$ cat src/rtl/blink_io_initiator.sv
// Z80-style IORQ initiator: runs one I/O read or write cycle against blink per command.
// Define IOINIT_TIMEOUT_EN to abort cycles whose wait extension exceeds TIMEOUT.
module blink_io_initiator #(
  parameter int unsigned T_SETUP  = 1,
  parameter int unsigned T_STROBE = 3,
  parameter int unsigned T_HOLD   = 1,
  parameter int unsigned TIMEOUT  = 255
) (
  input  logic        mck,
  input  logic        rin,
  input  logic        cmd_valid,
  output logic        cmd_ready,
  input  logic        cmd_wr,
  input  logic [15:0] cmd_addr,
  input  logic [7:0]  cmd_wdata,
  output logic        rsp_valid,
  output logic [7:0]  rsp_rdata,
  output logic        rsp_err,
  output logic [15:0] ca,
  output logic        ior_n,
  output logic        crd_n,
  output logic [7:0]  bus_do,
  input  logic [7:0]  bus_di,
  input  logic        wait_n,
  output logic        busy
);

  // One width serves both the phase counter and the wait-extension counter.
  localparam int unsigned MAX_SP  = (T_SETUP > T_STROBE) ? T_SETUP : T_STROBE;
  localparam int unsigned MAX_SPH = (MAX_SP > T_HOLD) ? MAX_SP : T_HOLD;
  localparam int unsigned MAX_ALL = (MAX_SPH > TIMEOUT) ? MAX_SPH : TIMEOUT;
  localparam int unsigned CNT_W   = $clog2(MAX_ALL + 1);

  localparam logic [CNT_W-1:0] CNT_ZERO  = CNT_W'(0);
  localparam logic [CNT_W-1:0] CNT_ONE   = CNT_W'(1);
  localparam logic [CNT_W-1:0] SETUP_LD  = CNT_W'(T_SETUP - 1);
  localparam logic [CNT_W-1:0] STROBE_LD = CNT_W'(T_STROBE - 1);
  localparam logic [CNT_W-1:0] HOLD_LD   = CNT_W'(T_HOLD - 1);

  typedef enum logic [2:0] {
    ST_IDLE   = 3'd0,
    ST_SETUP  = 3'd1,
    ST_STROBE = 3'd2,
    ST_HOLD   = 3'd3,
    ST_DONE   = 3'd4
  } state_t;

  state_t           state_r, state_s;
  logic [CNT_W-1:0] cnt_r, cnt_s;
  logic             accept_s, capture_s, wr_s, rd_phase_s, done_s, abort_s;
  logic             wr_r;
  logic [7:0]       rd_data_r;
  logic [15:0]      ca_r;
  logic [7:0]       bus_do_r, rsp_rdata_r;
  logic             ior_n_r, crd_n_r, cmd_ready_r, rsp_valid_r, rsp_err_r, busy_r;

`ifdef IOINIT_TIMEOUT_EN
  localparam logic [CNT_W-1:0] EXT_MAX = CNT_W'(TIMEOUT);
  logic [CNT_W-1:0] ext_r;
  logic             to_r, timeout_s, extend_s;
`endif

  // State and phase counter registers
  always_ff @(posedge mck or posedge rin) begin
    if (rin) begin
      state_r <= ST_IDLE;
      cnt_r   <= CNT_ZERO;
    end else begin
      state_r <= state_s;
      cnt_r   <= cnt_s;
    end
  end

  // Next-state decode; the counter reloads whenever a phase is entered
  always_comb begin
    state_s    = state_r;
    cnt_s      = cnt_r;
    accept_s   = 1'b0;
    capture_s  = 1'b0;
`ifdef IOINIT_TIMEOUT_EN
    timeout_s  = 1'b0;
    extend_s   = 1'b0;
`endif
    case (state_r)
      ST_IDLE: begin
        if (cmd_valid) begin
          accept_s = 1'b1;
          state_s  = ST_SETUP;
          cnt_s    = SETUP_LD;
        end else begin
          state_s  = ST_IDLE;
        end
      end
      ST_SETUP: begin
        if (cnt_r == CNT_ZERO) begin
          state_s = ST_STROBE;
          cnt_s   = STROBE_LD;
        end else begin
          cnt_s   = cnt_r - CNT_ONE;
        end
      end
      ST_STROBE: begin
        if (cnt_r != CNT_ZERO) begin
          cnt_s     = cnt_r - CNT_ONE;
        end else if (wait_n) begin
          state_s   = ST_HOLD;
          cnt_s     = HOLD_LD;
          capture_s = 1'b1;
`ifdef IOINIT_TIMEOUT_EN
        end else if (ext_r == EXT_MAX) begin
          state_s   = ST_HOLD;
          cnt_s     = HOLD_LD;
          timeout_s = 1'b1;
`endif
        end else begin
          state_s   = ST_STROBE;
`ifdef IOINIT_TIMEOUT_EN
          extend_s  = 1'b1;
`endif
        end
      end
      ST_HOLD: begin
        if (cnt_r == CNT_ZERO) begin
          state_s = ST_DONE;
        end else begin
          cnt_s   = cnt_r - CNT_ONE;
        end
      end
      ST_DONE: begin
        state_s = ST_IDLE;
      end
      default: begin
        state_s = ST_IDLE;
        cnt_s   = CNT_ZERO;
      end
    endcase

    // crd_n is decided at accept and held until DONE so it never moves under ior_n
    wr_s       = accept_s ? cmd_wr : wr_r;
    rd_phase_s = (!wr_s) && ((state_s == ST_SETUP) || (state_s == ST_STROBE) ||
                             (state_s == ST_HOLD));
    done_s     = (state_s == ST_DONE);
  end

`ifdef IOINIT_TIMEOUT_EN
  // Wait-extension counter and abort flag, cleared when a new command is accepted
  always_ff @(posedge mck or posedge rin) begin
    if (rin) begin
      ext_r <= CNT_ZERO;
      to_r  <= 1'b0;
    end else if (accept_s) begin
      ext_r <= CNT_ZERO;
      to_r  <= 1'b0;
    end else if (extend_s) begin
      ext_r <= ext_r + CNT_ONE;
    end else if (timeout_s) begin
      to_r  <= 1'b1;
    end
  end

  assign abort_s = to_r;
`else
  assign abort_s = 1'b0;
`endif

  // Bus drive, captured read data and response registers
  always_ff @(posedge mck or posedge rin) begin
    if (rin) begin
      wr_r        <= 1'b0;
      rd_data_r   <= 8'h00;
      ca_r        <= 16'h0000;
      bus_do_r    <= 8'h00;
      ior_n_r     <= 1'b1;
      crd_n_r     <= 1'b1;
      cmd_ready_r <= 1'b1;
      rsp_valid_r <= 1'b0;
      rsp_rdata_r <= 8'h00;
      rsp_err_r   <= 1'b0;
      busy_r      <= 1'b0;
    end else begin
      if (accept_s) begin
        ca_r <= cmd_addr;
        wr_r <= cmd_wr;
      end
      if (accept_s && cmd_wr) begin
        bus_do_r <= cmd_wdata;
      end
      if (capture_s && !wr_r) begin
        rd_data_r <= bus_di;
      end
      ior_n_r     <= (state_s != ST_STROBE);
      crd_n_r     <= !rd_phase_s;
      cmd_ready_r <= (state_s == ST_IDLE);
      busy_r      <= (state_s != ST_IDLE);
      rsp_valid_r <= done_s;
      rsp_err_r   <= done_s && abort_s;
      rsp_rdata_r <= (done_s && !wr_r) ? (abort_s ? 8'hFF : rd_data_r) : 8'h00;
    end
  end

  assign ca        = ca_r;
  assign bus_do    = bus_do_r;
  assign ior_n     = ior_n_r;
  assign crd_n     = crd_n_r;
  assign cmd_ready = cmd_ready_r;
  assign busy      = busy_r;
  assign rsp_valid = rsp_valid_r;
  assign rsp_rdata = rsp_rdata_r;
  assign rsp_err   = rsp_err_r;

endmodule
$ cat config.mk
export PLATFORM = ihp-sg13g2
export DESIGN_NAME = blink_io_initiator
export DESIGN_NICKNAME = d
export VERILOG_FILES = /design/src/rtl/blink_io_initiator.sv
export SDC_FILE = /design/constraint.sdc
export NUM_CORES = 1
export LEC_CHECK = 0
export ABC_AREA = 1
export BUFFER_PORTS_ARGS = -buffer_cell sg13g2_buf_2
export CAP_MARGIN = 20
export CORE_MARGIN = 20
export CORE_UTILIZATION = 51
export CTS_CLUSTER_DIAMETER = 60
export DETAILED_ROUTE_END_ITERATION = 6
export PLACE_DENSITY = 0.77
export SLEW_MARGIN = 20
export SYNTH_ARGS = -nofsm -noshare
export SYNTH_HDL_FRONTEND = slang
export SYNTH_SLANG_ARGS = --single-unit
$ cat constraint.sdc
create_clock -name mck -period 1.84 [get_ports mck]
set_input_delay 0.184 -clock mck [delete_from_list [all_inputs] [get_ports mck]]
set_output_delay 0.184 -clock mck [all_outputs]
set_load 0.01 [all_outputs]
Word level (Yosys, flattened, before mapping). Index checks and enable logic that the tools add are counted.

Register bits after elaboration: 57. Input bits: 37. Output and inout port bits: 38. Logic and storage cells: 60.

Add/sub/neg operators: 1. Eq/ne operators: 12. Mux-type cells: 19. Bitwise gates (word level): 1. Reduce and logical (&&, ||, !) cells: 15.

Operator list (count): $mux 8 (6); $pmux 8 s5 (1); $eq 3x2->1 const B (4); $pmux 3 s4 (1); $mux 3 (3); $logic_not 8->1 (1); $mux 1 (8); $reduce_bool 8->1 (1); $sub 8x1->8 const B (1); $eq 3x1->1 const B (2); $eq 3x3->1 const B (2); $logic_not 3->1 (2); $logic_and 1x1->1 (4); $ne 2x2->1 const B (2); $reduce_and 4->1 (1); $logic_not 1->1 (3); $ne 3x2->1 const B (1); $ne 3x3->1 const B (1); $reduce_bool 3->1 (1); $logic_or 1x1->1 (2); $not 1->1 (1).

Depth between registers and ports, before layout. Gate-level depths: netlist (run 1).

Depth in word-level cells: 8. Gate-level depth with buffers: 11. Gate-level depth less buffers: 10.

Worst setup path after synthesis (run 1). Ideal clock, no wire load.

Path kind: register to register. From: register cnt_r[0]. To: register rd_data_r[0]. Library setup time: 0.126 ns. Arrival: 1.129 ns. Required time: 1.714 ns. Setup slack: 0.584 ns. Stages on the path, launching flop included: 9. Path buffers: 1. Period minus slack after synthesis: 1.256 ns. Cells stage by stage: dfrbpq_1 > nor2_2 > nand4_1 > nor3_2 > nand3_1 > nor2_2 > buf_8 > nand2_2 > o21ai_1.

Cells in the longest elaborated chain, start to end: 4.

Ends and longest elaborated chain: start, declared (RTL line 49) `logic [CNT_W-1:0] cnt_r, cnt_s;`; start signal, assigned (RTL line 70) `cnt_r <= cnt_s;`; $reduce_bool 8->1 (RTL line 103) `if (cnt_r != CNT_ZERO) begin`; $mux 1 (RTL line 103); $mux 1 (RTL line 84) `case (state_r)`; $logic_and 1x1->1 (RTL line 188) `if (capture_s && !wr_r) begin`; end signal, assigned (RTL line 189) `rd_data_r <= bus_di;`; end, declared (RTL line 52) `logic [7:0] rd_data_r;`.

No other way between the ends. A chain may end at the register's enable or synchronous reset.

Final worst setup path (run 1).
From: register cnt_r[0]. To: register rsp_rdata_r[7] (netlist: rsp_rdata[7]).

Cells in the longest elaborated chain, start to end: 6. Elaborated cells on any way between the ends: 9. Those cells by class: 1 x eq/ne; 5 x mux; 3 x reduce/logical.

Ends and longest elaborated chain: $logic_not 8->1 / $reduce_bool 8->1 (equally long branches) (RTL line 95, 123, 103); $mux 3 (on tied branches) (RTL line 123, 103, 95); $pmux 3 s4 (*) (RTL line 84); $eq 3x3->1 (*) (RTL line 142) `done_s = (state_s == ST_DONE);`; named net done_s (RTL line 50) `logic accept_s, capture_s, wr_s, rd_phase_s, done_s, abort_s;`; $logic_and 1x1->1 (*) (RTL line 197) `rsp_rdata_r <= (done_s && !wr_r) ? (abort_s ? 8'hFF : rd_data_r) : 8'h00;`; $mux 8 (*) (RTL line 197); end signal, assigned (RTL line 197); end, declared (RTL line 54) `logic [7:0] bus_do_r, rsp_rdata_r;`.

The timed path passes the listed nets; every way through them passes the cells marked *.

==> summary.md, run 1 <==
| Metric | Value |
|---|---|
| Outcome | finished clean |
| CTS tree | done |
| WHS | 0.112 ns |
| Final number of setup-violating endpoints | 0 |
| Skew-Pair Late Insertion Delay | 0.23 ns |
| Worst setup SP type | flop |
| Final worst-path setup slack | 0.347 ns |
| Nets | 348 |
| Max-Cap Viols | 0 |
| H-tree levels | 3 |
| Worst-case clock buffer depth | 2 |
| CTS root buffer | buf_4 |
| Final min period | 1.49 ns |
| CP max FO | 8 |
| Slowest cell on crit path | nand4_1 |
| Routability cong. | 0.506 |
| Relative slew slack | 85.3% |
| Tapcell Cnt | 0 |
| Synth Warn # | 1 |
| Pre-antenna DRT Iters | 4 |
| Largest net degree at the start of global routing | 9 |
| Synth Cell Area | 0.00429 mm2 |
| Rows | 23 |
| Cell breakdown of the critical path | nor2_2 > nand4_1 > nor3_2 > nand2_1 > nor2_1 > inv_2 > buf_1 > nor3_1 |
| Seq/Total Area, Yosys | 64.0% |
| Area added between synthesis and finish | 19.6% |
| CP Data Arrival Time | 1.57 ns |
| Initial DRC Count | 126 |
| Grt total ovfl | 0 |
| Clk sinks | 56 |
| Hold buffer count at cts | 0 |
| P per Cell Area | 780 mW/mm2 |
| Final-report hold violation count | 0 |
| Layout fillers | 386 |
| Data required, critical path | 1.92 ns |
| Clock Skews | 0.00773 ns |
| Setup Buffers After CTS | 0 |
| HPWL after detailed placement | 6.05 mm |
| Share of cells above drive strength 1 | 29.1% |
| Core area | 0.00793 mm2 |
| Pre-CTS setup slack | 0.371 ns |
| First-pass GRT wire length | 11.5 mm |
| CP Class | flop to flop |
| Total die area | 0.0173 mm2 |
| Max-fanout violation count | 0 |
| Final period utilization | 81.2% |
| Die width | 132 um |
| Synthesized flop and latch total | 56 |
| Slew @ Worst Pin | 0.370 ns |
| Total global-route track usage | 6.13% |
| Reg clk slew, reported paths | 0.05 ns |
| Vias in the first global route | 1680 |
| Max VDD drop | 0.00777 V |
| Crit-path max cell delay | 0.24 ns |
| Antenna violations before repair | 0 |
| Top delay family on crit path | simple AND/OR/NAND/NOR gates |
| Initial core utilization | 54.1% |
| Post-synth cell types | 22 |
| RSZ-0062 raised after global routing | false |
| Chip height | 132 um |
| Resize count post-CTS | 0 |
| Post-Route WL | 7.45 mm |
| FF+latch area | 0.00274 mm2 |
| Diode count | 0 |
| Residual DRC | 0 |
| Total nets after synthesis | 253 |
| CP Buf/Inv Count | 2 |
| Pins Over Slew Limit | 0 |
| Setup_tns | 0 ns |
| Mapped Cells | 216 |
| Crit end category | flop |
| DRT antenna net count | 0 |
| Multi-input gate area | 0.00131 mm2 |
| Hold WC Path Type | input port to flop |
| Pleak | 0.208 uW |
| I/O pin cnt | 75 |
| Fmax | 670 MHz |
| Inserted Clock Buffers | 9 |
| Syn_area_per_cell | 19.8 um2 |
| Via count | 1635 |
| WL/cell | 24.1 um |
| IO Port Bufs | 73 |
| Via density | 5.29 |
-- sequential cells by signal, summed over array words and instances, names as in the netlist --
name and count:
rsp_valid 1, rd_data_r 8, wr_r 1, state_r 2, rsp_rdata 8, ior_n 1
bus_do 8, crd_n 1, busy 1, cmd_ready 1, cnt_r 8, ca 16
-- cells in the final DEF (no fill, tap or decap) --
cell,n
inv_2,1
tielo,1
buf_4,9
buf_1,18
nor2b_1,5
nand3_1,5
nor3_2,1
nand2_1,40
nor3_1,8
inv_1,25
buf_2,73
nor2_2,3
xnor2_1,3
nor2_1,16
nand4_1,1
mux2_1,24
xor2_1,2
nand2_2,3
dfrbpq_1,56
nor4_1,1
o21ai_1,11
a21oi_1,3
-- logic make-up (layout without fill, tap and decap cells) --
group | count (synthesis) | after routing | share of synthesized area, %
xor gates and xnor gates | 5 | 5 | 1.69
other | 1 | 1 | 0.169
AOI/OAI and AO/OA | 14 | 14 | 2.96
DFF | 56 | 56 | 64.0
muxes | 24 | 24 | 10.2
and+or+nand+nor | 83 | 83 | 15.7
buffers and inverters | 33 | 126 | 5.33
-- cell type report --
type | instances | share of cell area (%)
sequential | 56 | 53.5
timing repair buffer | 91 | 15.5
tie | 1 | 0.142
inverter | 26 | 2.80
clock buffer | 9 | 2.55
multi-input combinational | 126 | 25.5
-- routing by layer --
layer	GRT usage, %	routed length [um]	share of wire (%)
Metal2	17.5	4490	60
Metal3	8.26	2850	38
Metal5	0	0	0
Metal4	0	110	1.5
-- synthesized netlist by cell type --
master    count  area share (%)
nand4_1       1            0.25
xnor2_1       3             1.0
nor4_1        1            0.25
buf_2         1            0.21
nor2b_1       5             1.1
nand2_2       3            0.76
xor2_1        2            0.68
buf_8         2             1.1
nor2_2        3            0.76
inv_2         1            0.17
tielo         1            0.17
o21ai_1      11             2.3
dfrbpq_1     56              64
nand2_1      40             6.8
nor3_2        1            0.38
mux2_1       24              10
nor2_1       16             2.7
inv_1        25             3.2
nor3_1        8             1.7
a21oi_1       3            0.63
nand3_1       5             1.1
buf_1         4            0.68
-- tightest hold or removal path, cell delays in order --
cell     delay [ns]
buf_2          0.06
nand2_1        0.04
o21ai_1        0.04
-- stage by stage --
stage          util, %  std cells  cell area (um2)  power [uW]
6_report          64.6        309             5130        4000
2_1_floorplan        -        216             4290        3200
4_1_cts           64.6        309             5130        4040
5_1_grt           64.6        309             5130        4220
3_5_place_dp      63.0        300             5000        3620
3_3_place_gp      63.0        300             5000        3580
-- where the power goes --
part | internal (uW) | total, uW | switching [uW]
clock network | 180 | 421 | 241
registers | 2330 | 2480 | 150
logic | 530 | 1090 | 563
total | 3040 | 4000 | 954
-- path summary, 6_finish.rpt --
kind                               from            to  slack [ns]  cells after the start
setup / recovery               cnt_r[0]  rsp_rdata[7]        0.35                      8
hold / removal                bus_di[7]  rd_data_r[7]        0.11                      3
setup reg to reg               cnt_r[0]  rsp_rdata[7]        0.35                      8
hold reg to reg            rd_data_r[5]  rsp_rdata[5]        0.29                      2
max in group asynchronous           rin  rd_data_r[6]        1.13                      4
min in group asynchronous           rin         crd_n        0.25                      2
Note: power is estimated with default switching activity, not from simulation.
==> run 2, diff against run 1 <==
--- a/config.mk
+++ b/config.mk
@@ -9,10 +9,10 @@
 export BUFFER_PORTS_ARGS = -buffer_cell sg13g2_buf_2
 export CAP_MARGIN = 20
 export CORE_MARGIN = 20
-export CORE_UTILIZATION = 51
+export CORE_UTILIZATION = 46
 export CTS_CLUSTER_DIAMETER = 60
 export DETAILED_ROUTE_END_ITERATION = 6
-export PLACE_DENSITY = 0.77
+export PLACE_DENSITY = 0.73
 export SLEW_MARGIN = 20
 export SYNTH_ARGS = -nofsm -noshare
 export SYNTH_HDL_FRONTEND = slang
==> constraint.sdc (replaced) <==
create_clock -name mck -period 1.2 [get_ports mck]
set_input_delay 0.12 -clock mck [delete_from_list [all_inputs] [get_ports mck]]
set_output_delay 0.12 -clock mck [all_outputs]
set_load 0.01 [all_outputs]
==> run 2 against run 1 <==
Largest power group unchanged. Fmax grew 27%. Non-clock buffer count up 21. Hold slack got worse by 0.068 ns. Critical endpoint is now cmd_ready. Cell area increased by 6.3%. Clock skew about the same. Via count rose by 4.2%. Routed wire length is 4.4% higher. Final cell count up 9.1%. Register-to-register slack worse by 0.32 ns. Clock power rose by 71%. First-iteration DRC count down 44%. Critical path type unchanged.
==> summary.md, run 2 (synthesis results as in run 1) <==
| Metric | Value |
|---|---|
| Cell breakdown of the critical path | nor2_2 > nand4_1 > buf_4 > nor3_2 > nand2_1 > nand2_1 > nand3_1 > nor2_2 > nand2_1 |
| Largest net degree at the start of global routing | 9 |
| Clock Skews | 0.00776 ns |
| Slowest cell on crit path | dfrbpq_2 |
| Area added between synthesis and finish | 27.1% |
| First-pass GRT wire length | 11.7 mm |
| Final period utilization | 97.9% |
| I/O pin cnt | 75 |
| Skew-Pair Late Insertion Delay | 0.23 ns |
| Initial DRC Count | 71 |
| RSZ-0062 raised after global routing | true |
| Reg2Reg Setup Slack | 0.03 ns |
| Hold EP | rd_data_r[1] |
| Most frequent cells in the layout | buf_2, dfrbpq_1, nand2_1, buf_1, mux2_1 |
| Worst setup SP type | flop |
| Share of cells above drive strength 1 | 34.1% |
| WL/cell | 23.1 um |
| Largest register FFs | 16 |
| Inserted Clock Buffers | 9 |
| Antenna violations before repair | 0 |
| R2R Path Start | cnt_r[1] |
| Post-Place Cells | 314 |
| Clk pwr share | 11.1% |
| Switching Share | 24.2% |
| Pins Over Slew Limit | 0 |
| Comb pwr share | 29.9% |
| Residual DRC | 0 |
| Final number of setup-violating endpoints | 0 |
| HPWL after detailed placement | 6.19 mm |
| Diode count | 0 |
| Post-Route WL | 7.78 mm |
| CP Data Arrival Time | 1.29 ns |
| Final-report hold violation count | 0 |
| HP Start | bus_di[1] |
| Reg clk slew, reported paths | 0.05 ns |
| DRT antenna net count | 0 |
| Outcome | finished clean |
| Max-fanout violation count | 0 |
| Max-Cap Viols | 0 |
| Cell Int Power | 4910 uW |
| CP max FO | 4 |
| Hold WC Path Type | input port to flop |
| Register-to-Register Path Depth | 9 |
| Worst hold path depth | 3 |
| Initial core utilization | 49.2% |
| Via density | 5.06 |
| CTS tree | done |
| H-tree levels | 3 |
| Crit-path max cell delay | 0.20 ns |
| Relative slew slack | 90.9% |
| Pleak | 0.237 uW |
| Tot Pwr | 6480 uW |
| CTS root buffer | buf_4 |
| Data required, critical path | 1.32 ns |
| Commonest non-fill, non-tap cell in the layout | buf_2 |
| Total global-route track usage | 5.80% |
| Nets | 369 |
| Die width | 137 um |
| Tapcell Cnt | 0 |
| Reg2reg end | cmd_ready |
| Critical path's most frequent cell | nand2_1 |
| WHS | 0.0449 ns |
| Setup_tns | 0 ns |
| Non-filler cells in the finished layout | 337 |
| Core area | 0.00871 mm2 |
| Total die area | 0.0186 mm2 |
| Flop pwr share | 59.0% |
| CP Class | flop to flop |
| P per Cell Area | 1190 mW/mm2 |
| Max VDD drop | 0.0133 V |
| Crit end category | flop |
| Fmax | 851 MHz |
| NetSw | 1570 uW |
| Worst-case clock buffer depth | 2 |
| Routability cong. | 0.526 |
| IO Port Bufs | 73 |
| Rows | 24 |
| Pre-antenna DRT Iters | 4 |
| Final min period | 1.17 ns |
| Chip height | 137 um |
| Slew @ Worst Pin | 0.228 ns |
| Vias in the first global route | 1803 |
| Grt total ovfl | 0 |
| Via count | 1704 |
| Clk sinks | 56 |
==> run 2: power by group through the flow <==
| stage | Combinational [uW] | Clock, uW | Sequential, uW |
|---|---|---|---|
| after floorplan | 1020 | 0 | 3890 |
| after global placement | 1830 | 0 | 3820 |
| after detailed placement | 1880 | 0 | 3840 |
| after CTS | 1920 | 740 | 3820 |
| after global routing | 2160 | 796 | 3870 |
| final | 1940 | 718 | 3820 |
==> run 2: what timing repair did <==
item                       in CTS  in global routing
gates resized for setup         5                  8
setup endpoints to repair       8                 27
pin swaps                       2                  3
hold buffers                    0                  0
setup buffers                   2                  5
==> run 2: routing by layer <==
metal	GRT usage, %	wire length (um)
Metal2	14.8	4420
Metal4	0	65
Metal5	0	0
Metal3	9.08	3300
==> run 2: worst max-delay path by stage <==
stage	start	to	slack, ns	depth (start not counted)
floorplan	cnt_r[0]	rd_data_r[0]	-0.04	8
finish	cnt_r[1]	cmd_ready	0.03	9
global placement	state_r[1]	rd_data_r[4]	0.04	11
detailed placement	state_r[1]	rd_data_r[5]	-0.04	11
global route	cnt_r[1]	cmd_ready	-0.06	9
CTS	cnt_r[1]	rd_data_r[5]	0.001	9
==> run 2: area by class of cell <==
class                           instances  area (um2)
Inverter                               26         152
Sequential cell                        56        2750
Tie cell                                1        7.26
Multi-Input combinational cell        126        1320
Fill cell                             456        3260
Timing Repair Buffer                  112        1040
Clock buffer                           16         181
==> run 2: through the flow <==
| step | util [%] | area [um2] | setup slack [ns] |
|---|---|---|---|
| after floorplan | - | 4290 | -0.0429 |
| after CTS | 62.0 | 5400 | 0.00113 |
| after global routing | 62.6 | 5450 | -0.0642 |
| after detailed placement | 59.3 | 5160 | -0.0410 |
| final | 62.6 | 5450 | 0.0254 |
| after global placement | 59.3 | 5160 | 0.0369 |
==> run 2: worst max-delay path, delay by kind of cell, from the launching register on <==
kind	cells	cell delay [ns]
buffers and inverters	1	0.11
AND/OR/NAND/NOR	8	0.75
flip-flops	1	0.20
==> run 3, diff against run 2 <==
--- a/config.mk
+++ b/config.mk
@@ -6,7 +6,7 @@
 export NUM_CORES = 1
 export LEC_CHECK = 0
 export ABC_AREA = 1
-export BUFFER_PORTS_ARGS = -buffer_cell sg13g2_buf_2
+export BUFFER_PORTS_ARGS = -buffer_cell sg13g2_buf_4
 export CAP_MARGIN = 20
 export CORE_MARGIN = 20
 export CORE_UTILIZATION = 46
==> run 3 against run 2 <==
The flow now finishes with violations (negative setup slack). Clock-buffer cell count is the same. Non-clock buffer count grew 2. Critical path depth grew 1. Fmax shrank 11%. Sequential power is essentially flat. Power grew 4.3%. Critical path type unchanged.
==> summary.md, run 3 (synthesis results as in run 1) <==
| Metric | Value |
|---|---|
| Core area | 0.00871 mm2 |
| Slew @ Worst Pin | 0.263 ns |
| CP endpoint | busy |
| Worst-case clock buffer depth | 2 |
| P per Cell Area | 1130 mW/mm2 |
| Most frequent cells in the layout | buf_4, dfrbpq_1, buf_1, nand2_1, mux2_1 |
| Pins Over Slew Limit | 0 |
| Antenna violations before repair | 0 |
| Commonest non-fill, non-tap cell in the layout | buf_4 |
| Initial core utilization | 49.2% |
| Vias in the first global route | 1851 |
| Util after Layout | 68.4% |
| Via count | 1699 |
| Non-filler cells in the finished layout | 339 |
| IO Port Bufs | 73 |
| Largest register FFs | 16 |
| CTS tree | done |
| I/O pin cnt | 75 |
| Final worst-path setup slack | -0.122 ns |
| Worst setup SP type | flop |
| Placed cell areas | 0.00555 mm2 |
| Outcome | finished with violations |
| Failing checks | negative setup slack |
| Nets | 371 |
| RSZ-0062 raised after global routing | true |
| Final number of setup-violating endpoints | 20 |
| Reg clk slew, reported paths | 0.05 ns |
| Max-fanout violation count | 0 |
| WL/cell | 24.1 um |
| Largest net degree at the start of global routing | 9 |
| Slowest cell on crit path | dfrbpq_1 |
| CP max FO | 4 |
| R2R Path Start | cnt_r[3] |
| Crit end category | flop |
| Skew-Pair Late Insertion Delay | 0.23 ns |
| Cell breakdown of the critical path | inv_1 > nand4_1 > buf_2 > nor3_2 > buf_1 > nand2_2 > nand2_1 > nand3_1 > nor2_2 > nand2_2 |
| Final-report hold violation count | 0 |
| Hold buffer count at cts | 0 |
| Clock Skews | 0.00389 ns |
| H-tree levels | 3 |
| Die width | 137 um |
| Post-Place Cells | 315 |
| Max-Cap Viols | 0 |
| Rows | 24 |
| Area added between synthesis and finish | 39.0% |
| CP Class | flop to flop |
| Pleak | 0.217 uW |
| Share of cells above drive strength 1 | 37.2% |
| Reg2Reg Setup Slack | -0.12 ns |
| Clk sinks | 56 |
| Multi-input gate area | 0.00141 mm2 |
| Post-Route WL | 8.18 mm |
| Layout fillers | 421 |
| Via density | 5.01 |
| Critical path's most frequent cell | nand2_2 |
| Max VDD drop | 0.00685 V |
| FF+latch area | 0.00275 mm2 |
| Grt total ovfl | 0 |
| Fmax | 757 MHz |
| Initial DRC Count | 67 |
| Data required, critical path | 1.31 ns |
| Reg2reg end | busy |
| Pre-CTS setup slack | -0.0389 ns |
| Tot Pwr | 6760 uW |
| Critical Path Start | cnt_r[3] |
| Total die area | 0.0186 mm2 |
| Inserted Clock Buffers | 9 |
| Chip height | 137 um |
| Residual DRC | 0 |
| Routability cong. | 0.529 |
| Pre-antenna DRT Iters | 4 |
| CP Data Arrival Time | 1.43 ns |
| First-pass GRT wire length | 12.3 mm |
| Final min period | 1.32 ns |
| HPWL after detailed placement | 6.31 mm |
| Total global-route track usage | 6.23% |
| Hold WC Path Type | input port to flop |
| CTS root buffer | buf_4 |
| Relative slew slack | 89.5% |
| DRT antenna net count | 0 |
| Register-to-Register Path Depth | 10 |
| Design area | 0.00596 mm2 |
| Final period utilization | 110% |
| Diode count | 0 |
| Tapcell Cnt | 0 |
| Crit-path max cell delay | 0.18 ns |
[run 3: changes by cell type in the layout (fill, tap and decap cells not counted), sizes merged]
cell,previous run,this run
buf,128,130
[run 3: critical path: cells and delay by family, from the launching register on]
kind / cells / cell delay [ns]
simple gates: 7 / 0.74
buf+inv: 3 / 0.29
flops: 1 / 0.18
[run 3: what timing repair did]
item,CTS,global route
resized for setup,4,27
endpoints found under the setup margin,18,30
setup buffers,8,2
pin swaps,2,7
[run 3: metal layers]
layer   vias to the layer above  GRT usage [%]  routed length [um]
Metal1                      977              -                   -
Metal2                      706           16.1                4770
Metal3                       16           9.51                3370
Metal4                        0         0.0513                  42
Metal5                        -              0                   0
[run 3: layout make-up]
cell class              count  area share [%]
repair buffers            114            24.6
inverters                  26            2.47
clock buffers              16            3.05
flip-flops and latches     56            46.1
tie cells                   1           0.122
multi-input cells         126            23.7
[run 3: worst min path at each step]
stage	cells after the start	slack, ns	to	start
after floorplan	2	0.21	rd_data_r[0]	bus_di[0]
after global placement	2	0.27	rsp_rdata[2]	rd_data_r[2]
after detailed placement	2	0.28	rsp_rdata[2]	rd_data_r[2]
after CTS	3	0.03	rd_data_r[4]	bus_di[4]
after global routing	3	0.01	rd_data_r[4]	bus_di[4]
final	3	0.04	rd_data_r[4]	bus_di[4]
[run 3: power breakdown]
part	internal, uW	switching [uW]
combinational	1200	1010
sequential	3580	241
clock	342	382
[run 3: stage by stage]
stage               hold WS (ns)  TNS, ns
global placement           0.272        0
global route              0.0147    -3.72
finish                    0.0439    -1.35
floorplan                  0.213   -0.238
detailed placement         0.275   -0.254
CTS                       0.0317  -0.0113
